File: src/rtl/uart_pkg.sv
// Shared definitions for the UART receive FIFO: entry layout and intake FSM encoding.
package uart_pkg;

   localparam int ENTRY_W  = 12;
   localparam int DATA_LSB = 0;
   localparam int PERR     = 9;
   localparam int OVF      = 10;
   localparam int BRK      = 11;

   typedef enum logic [1:0] {
      IDLE = 2'd0,
      ACK  = 2'd1,
      WAIT = 2'd2
   } rxState_t;

   function automatic logic [ENTRY_W-1:0] packEntry(input logic brk, input logic ovf,
                                                    input logic perr, input logic [8:0] data);
      logic [ENTRY_W-1:0] e;
      e            = '0;
      e[BRK]       = brk;
      e[OVF]       = ovf;
      e[PERR]      = perr;
      e[DATA_LSB+:9] = data;
      return e;
   endfunction

endpackage

File: src/rtl/sync_fifo.sv
// Synchronous show-ahead FIFO; head entry, count and flags are all registered.
module sync_fifo #(
   parameter int WIDTH = 12,
   parameter int DEPTH = 16
) (
   input  logic                     clk,
   input  logic                     rst,
   input  logic                     push,
   input  logic [WIDTH-1:0]         pushData,
   input  logic                     pop,
   output logic [WIDTH-1:0]         headData,
   output logic                     notEmpty,
   output logic                     full,
   output logic [$clog2(DEPTH):0]   count
);
   localparam int PW = $clog2(DEPTH);
   localparam logic [PW:0] FULL_LVL = (PW+1)'(DEPTH);

   logic [WIDTH-1:0] mem [DEPTH];
   logic [PW-1:0]    wrPtr;
   logic [PW-1:0]    rdPtr;
   logic [PW-1:0]    rdPtrNext;
   logic [PW:0]      countNext;
   logic [WIDTH-1:0] headNext;
   logic             doPush;
   logic             doPop;

   // Next-state of pointers, level and head entry
   always_comb begin
      doPush    = push && !full;
      doPop     = pop && notEmpty;
      rdPtrNext = doPop ? rdPtr + 1'b1 : rdPtr;
      if (doPush && !doPop) begin
         countNext = count + 1'b1;
      end else if (doPop && !doPush) begin
         countNext = count - 1'b1;
      end else begin
         countNext = count;
      end
      // A push landing exactly on the next head slot bypasses the memory read
      if (countNext == '0) begin
         headNext = '0;
      end else if (doPush && (wrPtr == rdPtrNext)) begin
         headNext = pushData;
      end else begin
         headNext = mem[rdPtrNext];
      end
   end

   // Storage array write port
   always_ff @(posedge clk) begin
      if (doPush) begin
         mem[wrPtr] <= pushData;
      end
   end

   // Pointers, level and registered show-ahead outputs
   always_ff @(posedge clk) begin
      if (rst) begin
         wrPtr    <= '0;
         rdPtr    <= '0;
         count    <= '0;
         full     <= 1'b0;
         notEmpty <= 1'b0;
         headData <= '0;
      end else begin
         if (doPush) begin
            wrPtr <= wrPtr + 1'b1;
         end
         rdPtr    <= rdPtrNext;
         count    <= countNext;
         full     <= (countNext == FULL_LVL);
         notEmpty <= (countNext != '0);
         headData <= headNext;
      end
   end

endmodule

File: src/rtl/uart_rx_fifo.sv
// UART receive-side intake FSM, overrun tracking and host FIFO.
// Optional level interrupt output enabled by UART_RX_FIFO_THRESHOLD_IRQ_EN.
module uart_rx_fifo
   import uart_pkg::*;
#(
   parameter int DEPTH     = 16,
   parameter int THRESHOLD = 8
) (
   input  logic                     clk,
   input  logic                     rst,
   input  logic [8:0]               rxData,
   input  logic                     rxDataReceived,
   input  logic                     rxParityError,
   input  logic                     rxOverflow,
   input  logic                     rxBreak,
   output logic                     rxAck,
   output logic [ENTRY_W-1:0]       dataOut,
   output logic                     dataValid,
   input  logic                     read,
   output logic [$clog2(DEPTH):0]   count,
   output logic                     full,
   output logic                     overrun,
   input  logic                     clearOverrun
`ifdef UART_RX_FIFO_THRESHOLD_IRQ_EN
   ,
   output logic                     levelIrq
`endif
);
   localparam int CW = $clog2(DEPTH) + 1;

   rxState_t           state;
   logic               push;
   logic [ENTRY_W-1:0] entry;

   // Write strobe and packed entry for the FIFO
   always_comb begin
      push  = (state == IDLE) && rxDataReceived && !full;
      entry = packEntry(rxBreak, rxOverflow, rxParityError, rxData);
   end

   sync_fifo #(
      .WIDTH (ENTRY_W),
      .DEPTH (DEPTH)
   ) u_fifo (
      .clk      (clk),
      .rst      (rst),
      .push     (push),
      .pushData (entry),
      .pop      (read),
      .headData (dataOut),
      .notEmpty (dataValid),
      .full     (full),
      .count    (count)
   );

   // Intake FSM with registered acknowledge, plus sticky overrun
   always_ff @(posedge clk) begin
      if (rst) begin
         state   <= IDLE;
         rxAck   <= 1'b0;
         overrun <= 1'b0;
      end else begin
         case (state)
            IDLE: begin
               rxAck <= push;
               state <= push ? ACK : IDLE;
            end
            ACK: begin
               rxAck <= 1'b0;
               state <= WAIT;
            end
            // Hold until the receiver drops its valid so one character is written once
            WAIT: begin
               rxAck <= 1'b0;
               state <= rxDataReceived ? WAIT : IDLE;
            end
            default: begin
               rxAck <= 1'b0;
               state <= IDLE;
            end
         endcase
         if ((state == IDLE) && rxDataReceived && full) begin
            overrun <= 1'b1;
         end else if (clearOverrun) begin
            overrun <= 1'b0;
         end
      end
   end

`ifdef UART_RX_FIFO_THRESHOLD_IRQ_EN
   localparam logic [CW-1:0] THR_LVL = CW'(THRESHOLD);

   // Level interrupt follows registered count and overrun by one cycle
   always_ff @(posedge clk) begin
      if (rst) begin
         levelIrq <= 1'b0;
      end else begin
         levelIrq <= (count >= THR_LVL) || overrun;
      end
   end
`else
   logic unusedThreshold;
   assign unusedThreshold = (THRESHOLD > CW);
`endif

endmodule

File: config.mk
export PLATFORM = ihp-sg13g2
export DESIGN_NAME = uart_rx_fifo
export DESIGN_NICKNAME = d
export VERILOG_FILES = /design/src/rtl/uart_pkg.sv /design/src/rtl/sync_fifo.sv /design/src/rtl/uart_rx_fifo.sv
export SDC_FILE = /design/constraint.sdc
export NUM_CORES = 1
export LEC_CHECK = 0
export BUFFER_PORTS_ARGS = -buffer_cell sg13g2_buf_4
export CAP_MARGIN = 5
export CELL_PAD_IN_SITES_DETAIL_PLACEMENT = 1
export CELL_PAD_IN_SITES_GLOBAL_PLACEMENT = 1
export CORE_ASPECT_RATIO = 0.5
export CORE_MARGIN = 20
export CORE_UTILIZATION = 50
export CTS_BUF_LIST = sg13g2_buf_8
export DETAILED_ROUTE_END_ITERATION = 6
export PLACE_DENSITY = 0.86
export SYNTH_ARGS = -nofsm -noshare
export SYNTH_HDL_FRONTEND = slang
export SYNTH_SLANG_ARGS = --single-unit
File: constraint.sdc
create_clock -name clk -period 4.6 [get_ports clk]
set_input_delay 0.46 -clock clk [delete_from_list [all_inputs] [get_ports clk]]
set_output_delay 0.46 -clock clk [all_outputs]
set_load 0.02 [all_outputs]
; ---- Word level (Yosys, flattened, before mapping)
; Memory sizes are Yosys's and may differ from the RTL's. A register that Yosys moved wholly into a read port is not among the register bits.
; Index checks and enable logic that the tools add are counted.
; Widths: inputs -> output; s select.
[classes]
addsub = 4
multipliers = 0
div = 0
magnitude_cmp = 0
n_eq_ne = 3
shifts = 0
mux = 10
n_bitwise = 1
n_reduce_logical = 16
[ops]
columns = cell, count
row1 = $mux 5, 2
row2 = $add 4x1->4 const B, 2
row3 = $logic_and 1x1->1, 7
row4 = $pmux 2 s3, 1
row5 = $add 5x1->5 const B, 1
row6 = $eq 5x5->1 const B, 1
row7 = $logic_not 5->1, 1
row8 = $mux 1, 5
row9 = $reduce_bool 5->1, 1
row10 = $sub 5x1->5 const B, 1
row11 = $mux 4, 1
row12 = $reduce_or 2->1, 2
row13 = $logic_not 1->1, 3
row14 = $eq 2x1->1 const B, 1
row15 = $eq 2x2->1 const B, 1
row16 = $logic_not 2->1, 1
row17 = $mux 2, 1
row18 = $reduce_bool 2->1, 1
row19 = $not 1->1, 1
[word_totals]
ff_bits = 19
latchBits = 0
ramBits = 192
rom_bits = 0
inputBits = 17
out_inout_bits = 21
elab_cells = 43
memories = 1
[memory_table]
columns = name, depth, word_bits, read_ports, rd_clocked_by_memory_dff, wr, line_no
row1 = u_fifo.mem, 16, 12, 1, 1, 1, sync_fifo.sv:19  ; logic [WIDTH-1:0] mem [DEPTH];

; ---- Logic depth before layout (Yosys ltp)
; Gate-level depths: netlist (run 1).
[logic_depth]
depth_word = 10
ltp_mapped = 11
depth_no_buf = 7

; ---- Cells and area by module
; From an unflattened synthesis (run 1), not the netlist that was laid out.
[hier_totals]
hier_cells = 1079
area_unflattened_um2 = 20858.7
[by_module_without_submodules]
columns = module, instances, cells_each, area_per_inst_um2, seq_area_each_um2
row1 = sync_fifo, 1, 1063, 20550.3, 10728.5
row2 = uart_rx_fifo, 1, 16, 308.4, 196.0

; ---- Least setup slack after synthesis (run 1)
; No wires, ideal clock.
[synth_timing]
path_type = input -> register
startpoint = in read
endpoint = reg u_fifo.headData[10], read port of u_fifo.mem
setup_time_ns = 0.126
t_arrival_ns = 1.572
required_ns = 4.474
setup_slack_ns = 2.902
stages = 9
path_cell_list = and4_1 -> buf_2 -> nand2_2 -> xnor2_1 -> xnor2_1 -> nor4_2 -> buf_8 -> nand2_2 -> a21oi_1
[synth_between]
elab_chain_cells = 6
elab_cells_between_ends = 9
classes_between = mux: 3 / reduce/logical: 6
[synth_rtl]
columns = element, line_no
row1 = from (decl), uart_rx_fifo.sv:19  ; input logic read,
row2 = $logic_and 1x1->1 (*), sync_fifo.sv:31  ; doPop = pop && notEmpty;
row3 = $logic_and 1x1->1 / $logic_not 1->1 (equally long branches), "sync_fifo.sv:35, sync_fifo.sv:33"
row4 = $mux 5 / $logic_and 1x1->1 (equally long branches), "sync_fifo.sv:35, sync_fifo.sv:33"
row5 = $mux 5, sync_fifo.sv:33  ; if (doPush && !doPop) begin
row6 = $logic_not 5->1, sync_fifo.sv:41  ; if (countNext == '0) begin
row7 = $reduce_or 2->1 (no source line), --
row8 = to (decl), sync_fifo.sv:11  ; output logic [WIDTH-1:0] headData,
; Every way passes the cells marked *; elsewhere a longest branch is shown, timed or not.
; A chain may end at the register's enable or synchronous reset.

; ---- Worst setup path in the final report (run 1)
[layout_timing]
startpoint = reg u_fifo.notEmpty
endpoint = reg u_fifo.headData[10], read port of u_fifo.mem
[layout_between]
elab_chain_cells = 6
elab_cells_between_ends = 9
classes_between = mux: 3 / reduce/logical: 6
[layout_rtl]
columns = element, line_no
row1 = from (decl), sync_fifo.sv:12  ; output logic notEmpty,
row2 = from (signal assigned), sync_fifo.sv:73  ; notEmpty <= (countNext != '0);
row3 = $logic_and 1x1->1 (*), sync_fifo.sv:31
row4 = $logic_and 1x1->1 / $logic_not 1->1 (equally long branches), "sync_fifo.sv:35, sync_fifo.sv:33"
row5 = $mux 5 / $logic_and 1x1->1 (equally long branches), "sync_fifo.sv:35, sync_fifo.sv:33"
row6 = $mux 5, sync_fifo.sv:33
row7 = $logic_not 5->1, sync_fifo.sv:41
row8 = $reduce_or 2->1 (no source line), --
; Marked as above.

==> results_dict.tcl, run 1 <==
set metrics [dict create \
    io_pins 38 \
    cts_buffer_depth 3 \
    critPathMaxStageDelay_ps 440 \
    slew_viol_final 0 \
    worst_setup_path_end_kind "flop" \
    syn2layout_area_growth_pct 13.3 \
    whs_ps 319 \
    synth.most_common_cell "mux2_1" \
    power.density_nw_per_um2 213 \
    die_h_um 184 \
    setup_violations 0 \
    internal_power_uw 3930 \
    drcViolationCount 0 \
    path_delay_family "buffers and inverters" \
    min_period_over_period_pct 52.0 \
    metal4_usage_pct 0.0864 \
    grt-ovfl-total 0 \
    synth_commonest_cells "mux2_1, dfrbpq_1, buf_1" \
    synth_ff_type "dfrbpq_1" \
    pwr-share-comb_pct 18.0 \
    synth.top_cell.area_share_pct 52.7 \
    nNetsFinal 1278 \
    p_leak_uw 1.06 \
    ir_drop_v 0.0119 \
    numClockSinks 223 \
    rows 37 \
    tightestPinTransition_ps 953 \
    hold_path.class "flop to flop" \
    max_cap_viol_count 0 \
    grt_max_degree 9 \
    yosysSeqAreaShare_pct 52.7 \
    track_usage_pct 8.77 \
    crit_required_ps 4740 \
    instances_no_fill 1260 \
    synth_comb_area_leader "multiplexers" \
    dr.pass1.iters 4 \
    slowest_stage "o21ai_1" \
    yosysTopAreaCell "dfrbpq_1" \
    drt_iter0_markers 431 \
    worstPathCellList "nand3_1 -> o21ai_1 -> buf_1 -> buf_1 -> buf_1 -> buf_1 -> a221oi_1 -> nor2_1 -> a221oi_1 -> or4_1 -> a21oi_1" \
    share_seq_of_total_power_pct 61.8 \
    cts_tree "built" \
    cp_max_fo 8 \
    die_w_um 328 \
    num_vias 8006 \
    synth_warnings 1 \
    synth-compound-area-share_pct 7.87 \
    synth.avg_cell_area_um2 21.2 \
    power_frac_clock_pct 20.2 \
    grt_pass1_vias 8699 \
    clkTransAtPathRegs_ps 30 \
    rsz0062_at_grt "no" \
    setup_tns_ps 0 \
    worst_slack_ps 2210 \
    crit_buf_inv 4 \
    gp_congestion 0.478 \
    synth_xor_area_share_pct 1.12 \
    h-tree-depth 2 \
    antenna_left 0 \
    placed_cell_area_um2 22700 \
    viasPerCell 6.35 \
    yosysUniqueCellTypes 36 \
    top_usage_layer "Metal2" \
    fin_worst_skew_ps 10.2 \
    wl_per_cell_um 31.9 \
    status "complete, no violations" \
    hpwl_um 30500 \
    crit_type "flop to flop" \
    antenna_found_initial 0 \
    synth_seq_cells 223 \
    totalWireLength_um 40200 \
    start_util_pct 51.5 \
    cts_setup_buffers 0 \
    switching_power_uw 1060 \
    cpMostUsedCell "buf_1" \
    postLayoutCellArea_um2 23500 \
    netlist_instances 977 \
    cts_hold_buf 0 \
    grt_pass1_wl_um 63000 \
    synthMuxAreaShare_pct 25.0 \
    use_metal2_pct 21.6 \
    drv_fanout 0 \
    n_antenna_cell 0 \
    well_tap_count 0 \
    dieArea_um2 60300 \
    post_cts_resized 0 \
    clock-root-buffer "buf_8" \
    clk_latency_ps 280 \
    synthSimpleGateAreaFrac_pct 8.71 \
    drive_gt1_share_pct 7.06 \
    cp_data_arrival_time_ps 2530 \
    swShare_pct 21.2 \
    finalHoldViolations 0 \
    dp_slack_ps 1980 \
    relSlewSlack_pct 62.0 \
    fin_crit_ps 2390 \
    metal3_usage_pct 14.2 \
    worstSetupStartpointType "flop" \
    core_area_um2 40200 \
    cts_buffers 33 \
    portBuffers 37 \
    synth_top_cells_by_area "dfrbpq_1, mux2_1, a221oi_1, buf_1, mux4_1" \
    fmax_ghz 0.418 \
    syn_area_um2 20700 \
    placed_cells 1226 \
]
==> layout make-up <==
cell class,count,area [um2]
tie,223,1620
timing repair buffer,138,1270
sequential,223,10900
multi-input combinational,633,8840
clock inverter,1,5.44
fill,2425,16700
clock buffer,33,778
inverter,9,50.8
==> worst paths after layout <==
check	startpoint	endpoint	slack, ps	cells past startpoint
setup / recovery	u_fifo.notEmpty$_SDFF_PP0_	u_fifo.headData[10]$_SDFF_PP0_	2210	11
hold / removal	u_fifo.mem[15][9]$_DFFE_PP_	u_fifo.mem[15][9]$_DFFE_PP_	320	1
setup reg to reg	u_fifo.notEmpty$_SDFF_PP0_	u_fifo.headData[10]$_SDFF_PP0_	2210	11
hold reg to reg	u_fifo.mem[15][9]$_DFFE_PP_	u_fifo.mem[15][9]$_DFFE_PP_	320	1
==> power by group through the flow <==
stage	registers (uW)	logic (uW)	clock network, uW
floorplan	3100	618	0
global placement	3100	859	0
detailed placement	3110	888	0
CTS	3080	898	1020
global route	3100	987	1090
finish	3080	898	1010
==> sequential cells by signal, indices dropped and copies added (netlist names) <==
signal / flops
u_fifo.full: 1
overrun: 1
u_fifo.headData: 12
u_fifo.wrPtr: 4
u_fifo.rdPtr: 4
state: 2
rxAck: 1
u_fifo.notEmpty: 1
u_fifo.count: 5
u_fifo.mem: 192
==> routing by layer <==
metal | up-vias | routed length, um
Metal4 | 0 | 831
Metal2 | 3793 | 21700
Metal1 | 4055 | -
Metal5 | - | 0
Metal3 | 158 | 17700
==> through the flow <==
step	utilization [%]	power [uW]
floorplan	-	3720
global placement	56.5	3960
detailed placement	56.5	4000
CTS	58.4	5000
global route	58.4	5180
finish	58.4	4990
==> cells by family (layout without fill, tap and decap cells) <==
kind of cell | Yosys count | after routing
AOI/OAI and AO/OA | 143 | 143
xor gates and xnor gates | 16 | 16
buffers and inverters | 120 | 181
DFF | 223 | 223
muxes | 273 | 273
other | 1 | 223
and+or+nand+nor | 201 | 201
==> cell usage in the layout, fill, tap and decap left out, types with 11 or more instances in the layout <==
master,synthesis,layout
mux2_1,262,262
buf_8,3,33
buf_1,83,101
or4_1,12,12
mux4_1,11,11
nand3_1,21,21
tiehi,1,223
buf_4,1,37
or2_1,25,25
dfrbpq_1,223,223
nand2_2,11,11
nand2_1,49,49
a21oi_1,46,46
xnor2_1,14,14
a221oi_1,56,56
o21ai_1,28,28
nor2_1,48,48
No activity file was read; power rests on OpenSTA's default activity.
==> run 2: changes to the inputs <==
- CORE_UTILIZATION: 50 -> 48
- clock period: 4.6 -> 2.1 ns (I/O delays scaled with it)
==> run 2 against run 1 <==
Effect of this change:
- cell count grew 2.6%
- critical path type unchanged
- first-iteration DRC count shrank 3.2%
- core utilization shrank 1.9 points
- critical path depth down 1
==> results_dict.tcl, run 2 (synthesis results as in run 1) <==
set metrics [dict create \
    start_util_pct 49.2 \
    critPathMaxStageDelay_ps 280 \
    num_vias 8146 \
    io_pins 38 \
    grt_pass1_wl_um 65600 \
    grt-ovfl-total 0 \
    ir_drop_v 0.00572 \
    drt_iter0_markers 417 \
    status "complete, no violations" \
    drt-metal2-wl_um 22200 \
    totalWireLength_um 42500 \
    drcViolationCount 0 \
    clk_latency_ps 270 \
    routed-wl-metal4_um 669 \
    drv_fanout 0 \
    clkTransAtPathRegs_ps 30 \
    dr.pass1.iters 4 \
    numClockSinks 223 \
    cts_tree "built" \
    die_w_um 334 \
    setup_violations 0 \
    viasPerCell 6.30 \
    die_h_um 187 \
    dieArea_um2 62400 \
    rows 38 \
    metal3_length_um 19600 \
    cp_max_fo 8 \
    fin_worst_skew_ps 5.22 \
    crit_required_ps 2250 \
    power.density_nw_per_um2 465 \
    tightestPinTransition_ps 398 \
    cts_buffer_depth 3 \
    fin_util_pct 56.5 \
    antenna_found_initial 0 \
    layout_common_cells "mux2_1, dfrbpq_1, tiehi" \
    swShare_pct 21.5 \
    setup_tns_ps 0 \
    max_cap_viol_count 0 \
    track_usage_pct 8.94 \
    crit_type "flop to flop" \
    switching_power_uw 2390 \
    pwr-share-comb_pct 19.0 \
    antenna_left 0 \
    grt_pass1_vias 9005 \
    cpMostUsedCell "buf_1" \
    placed_cell_area_um2 23000 \
    grt_max_degree 9 \
    worstPathCellList "and4_1 -> buf_1 -> buf_1 -> buf_1 -> buf_1 -> a221oi_1 -> nor2_1 -> a221oi_1 -> or4_1 -> a21oi_1" \
    drive_gt1_share_pct 7.89 \
    min_period_over_period_pct 91.9 \
    hpwl_um 32900 \
    hold_depth 2 \
    n_antenna_cell 0 \
    dp_slack_ps 220 \
    mostFrequentLayoutCell "mux2_1" \
    post_cts_resized 0 \
    p_leak_uw 1.16 \
    reg2reg_depth 10 \
    slew_viol_final 0 \
    crit_buf_inv 4 \
    worst_slack_ps 171 \
    well_tap_count 0 \
    relSlewSlack_pct 84.1 \
    power_frac_clock_pct 19.8 \
    gp_congestion 0.479 \
    worstSetupStartpointType "flop" \
    slowest_stage "and4_1" \
    top_register "u_fifo.mem" \
    path_delay_family "buffers and inverters" \
    fin_crit_ps 1930 \
    critical_path_depth 10 \
    postLayoutCellArea_um2 23800 \
    rsz0062_at_grt "no" \
    clock-root-buffer "buf_8" \
    cp_data_arrival_time_ps 2080 \
    syn2layout_area_growth_pct 14.9 \
    h-tree-depth 2 \
    hold_path.class "input port to flop" \
    share_seq_of_total_power_pct 61.2 \
    finalHoldViolations 0 \
    nNetsFinal 1311 \
    reg.largest.list "u_fifo.mem (192), u_fifo.headData (12), u_fifo.count (5)" \
    internal_power_uw 8700 \
    largest_reg_flops 192 \
    cts_buffers 33 \
    portBuffers 37 \
    fmax_ghz 0.518 \
    core_area_um2 42100 \
    wl_per_cell_um 32.9 \
    worst_setup_path_end_kind "flop" \
]
## run 2: changes by cell type in the layout (fill, tap and decap cells not counted)
cell	before	now
buf_1	101	121
buf_4	37	38
buf_2	0	8
buf_8	33	37
## run 2: power groups by stage
stage          Combinational [uW]  Sequential, uW  Clock, uW
6_report                     2100            6790       2200
5_1_grt                      2300            6830       2360
4_1_cts                      2070            6780       2220
3_5_place_dp                 2040            6840          0
3_3_place_gp                 1970            6810          0
2_1_floorplan                1350            6790          0
## run 2: worst paths after layout
check	end	from	slack, ps
max	u_fifo.headData[2]$_SDFF_PP0_	u_fifo.notEmpty$_SDFF_PP0_	170
min	rxAck$_SDFF_PP0_	rst	100
max reg2reg	u_fifo.headData[2]$_SDFF_PP0_	u_fifo.notEmpty$_SDFF_PP0_	170
min reg2reg	u_fifo.mem[14][9]$_DFFE_PP_	u_fifo.mem[14][9]$_DFFE_PP_	320
## run 2: layout make-up
type                    count  area, um2
inverters                   9       50.8
tie cells                 223       1620
clock inverters             1       5.44
clock buffers              33        778
repair buffers            171       1600
flip-flops and latches    223      10900
multi-input cells         633       8840
fillers                  2555      18300
## run 2: through the flow
| stage | std cells | total power [uW] | hold WS (ps) |
|---|---|---|---|
| after floorplan | 1199 | 8150 | 288 |
| after global placement | 1258 | 8780 | 308 |
| after detailed placement | 1258 | 8880 | 309 |
| after CTS | 1292 | 11100 | 76.9 |
| after global routing | 1293 | 11500 | 74.8 |
| final | 1293 | 11100 | 97.1 |
## run 2: metal layers
metal / part of all wire, % / GRT usage, % / vias up
Metal1: - / - / 4111
Metal2: 52 / 21.5 / 3903
Metal3: 46 / 15.0 / 132
Metal4: 1.6 / 0.0425 / 0
Metal5: 0 / 0 / -
## run 2: timing repair
item | CTS | global route
hold buffers | 0 | 0
endpoints found under the setup margin | 0 | 1
setup buffers | 0 | 1
==> run 3: changes to the inputs <==
==> constraint.sdc (replaced) <==
create_clock -name clk -period 2.1 [get_ports clk]
set_input_delay 0.105 -clock clk [delete_from_list [all_inputs] [get_ports clk]]
set_output_delay 0.105 -clock clk [all_outputs]
set_load 0.02 [all_outputs]
==> run 3 against run 2 <==
Effect of this change:
- clock power grew 2%
- critical path depth fell by 2
- sequential share of layout area up 0.14 points
- sequential cell count unchanged
- setup slack got worse by 50 ps
- sequential power is essentially flat
- power down 0.41%
- cell area fell by 0.30%
- core utilization fell by 0.17 points
- clock-buffer cell count did not move
- first-iteration DRC count increased by 8.9%
- combinational power down 4%
- largest cell class unchanged
==> results_dict.tcl, run 3 (synthesis results as in run 1) <==
set metrics [dict create \
    portBuffers 37 \
    power.density_nw_per_um2 465 \
    drcViolationCount 0 \
    rsz0062_at_grt "no" \
    setup_tns_ps 0 \
    grt_max_degree 9 \
    ff_latch_area_um2 10900 \
    clk_latency_ps 280 \
    reg.largest.list "u_fifo.mem (192), u_fifo.headData (12), u_fifo.count (5)" \
    die_w_um 334 \
    antenna_found_initial 0 \
    hpwl_um 33100 \
    min_period_over_period_pct 94.2 \
    worst_setup_path_end_kind "flop" \
    cts_setup_buffers 0 \
    num_vias 8191 \
    dieArea_um2 62400 \
    wl_per_cell_um 33.3 \
    start_util_pct 49.2 \
    cp_data_arrival_time_ps 2130 \
    h-tree-depth 2 \
    worstSetupStartpointType "flop" \
    layout_common_cells "mux2_1, dfrbpq_1, tiehi" \
    status "complete, no violations" \
    mostFrequentLayoutCell "mux2_1" \
    well_tap_count 0 \
    track_usage_pct 8.98 \
    post_cts_resized 0 \
    cts_tree "built" \
    grt_pass1_vias 8851 \
    max_cap_viol_count 0 \
    metal3_length_um 19700 \
    dr.pass1.iters 5 \
    tightestPinTransition_ps 464 \
    ir_drop_v 0.0115 \
    top_register "u_fifo.mem" \
    crit_type "flop to flop" \
    drt_iter0_markers 454 \
    numClockSinks 223 \
    r2r_setup_slack_ps 120 \
    grt-ovfl-total 0 \
    totalWireLength_um 42900 \
    use_metal2_pct 21.6 \
    fin_crit_ps 1980 \
    drive_gt1_share_pct 7.76 \
    hold_path.class "input port to flop" \
    clock-root-buffer "buf_8" \
    fillers 2572 \
    cts_buffers 33 \
    top_usage_layer "Metal2" \
    nNetsFinal 1307 \
    slew_viol_final 0 \
    routed-wl-metal4_um 1040 \
    metal3_usage_pct 14.9 \
    largest_reg_flops 192 \
    reg2reg_depth 8 \
    antenna_left 0 \
    fin_util_pct 56.4 \
    syn2layout_area_growth_pct 14.5 \
    io_pins 38 \
    metal4_usage_pct 0.248 \
    cts_hold_buf 1 \
    core_area_um2 42100 \
    finalPower_uw 11000 \
    grt_pass1_wl_um 65700 \
    drt-metal2-wl_um 22200 \
    clkTransAtPathRegs_ps 30 \
    viasPerCell 6.35 \
    cts_buffer_depth 3 \
    fin_worst_skew_ps 5.87 \
    hold_depth 3 \
    drv_fanout 0 \
    setup_violations 0 \
    crit_required_ps 2250 \
    relSlewSlack_pct 81.5 \
    multi_input_area_um2 8840 \
    cp_max_fo 7 \
    p_leak_uw 1.16 \
    finalHoldViolations 0 \
    rows 38 \
    die_h_um 187 \
    gp_congestion 0.486 \
    n_antenna_cell 0 \
    fmax_ghz 0.505 \
]
[run 3: cell count changes in the layout (fill, tap and decap cells not counted), sizes merged]
cell	change
buf	-5
dlygate4sd3	+1
[run 3: stage by stage]
stage,area (um2),worst slack [ps],std cells,hold slack [ps]
global placement,22900,275,1254,262
detailed placement,22900,178,1254,264
CTS,23700,169,1289,20.8
global route,23700,20.8,1289,18.3
finish,23700,121,1289,38.0
floorplan,22300,557,1199,222
[run 3: path summary, 6_finish.rpt]
check                                                  start                            end
worst min register to register  u_fifo.mem[14][10]$_DFFE_PP_   u_fifo.mem[14][10]$_DFFE_PP_
worst max-delay path              u_fifo.notEmpty$_SDFF_PP0_  u_fifo.headData[8]$_SDFF_PP0_
worst min-delay path                          rxDataReceived            state[1]$_SDFF_PP0_
worst max register to register    u_fifo.notEmpty$_SDFF_PP0_  u_fifo.headData[8]$_SDFF_PP0_
[run 3: where the power goes]
part           switching (uW)  internal [uW]
combinational            1060            960
clock                    1070           1160
sequential                260           6520
[run 3: final cells by class]
cell class | instances | area share [%]
clock buffer | 33 | 3.28
clock inverter | 1 | 0.0229
inverter | 9 | 0.214
multi-input combinational | 633 | 37.2
sequential | 223 | 46.0
tie | 223 | 6.82
timing repair buffer | 167 | 6.43
[run 3: critical path, cell delays in order (launching register included)]
cell and delay (ps):
dfrbpq_1 250, and2_1 280, o21ai_1 170, nor2b_1 210
mux2_1 150, a221oi_1 70, a21oi_1 390, buf_1 250
a21oi_1 80
[run 3: routing by layer]
layer   part of all wire [%]  vias to the layer above
Metal1                     -                     4113
Metal2                    52                     3903
Metal3                    46                      169
Metal4                   2.4                        6
Metal5                  0.11                        -
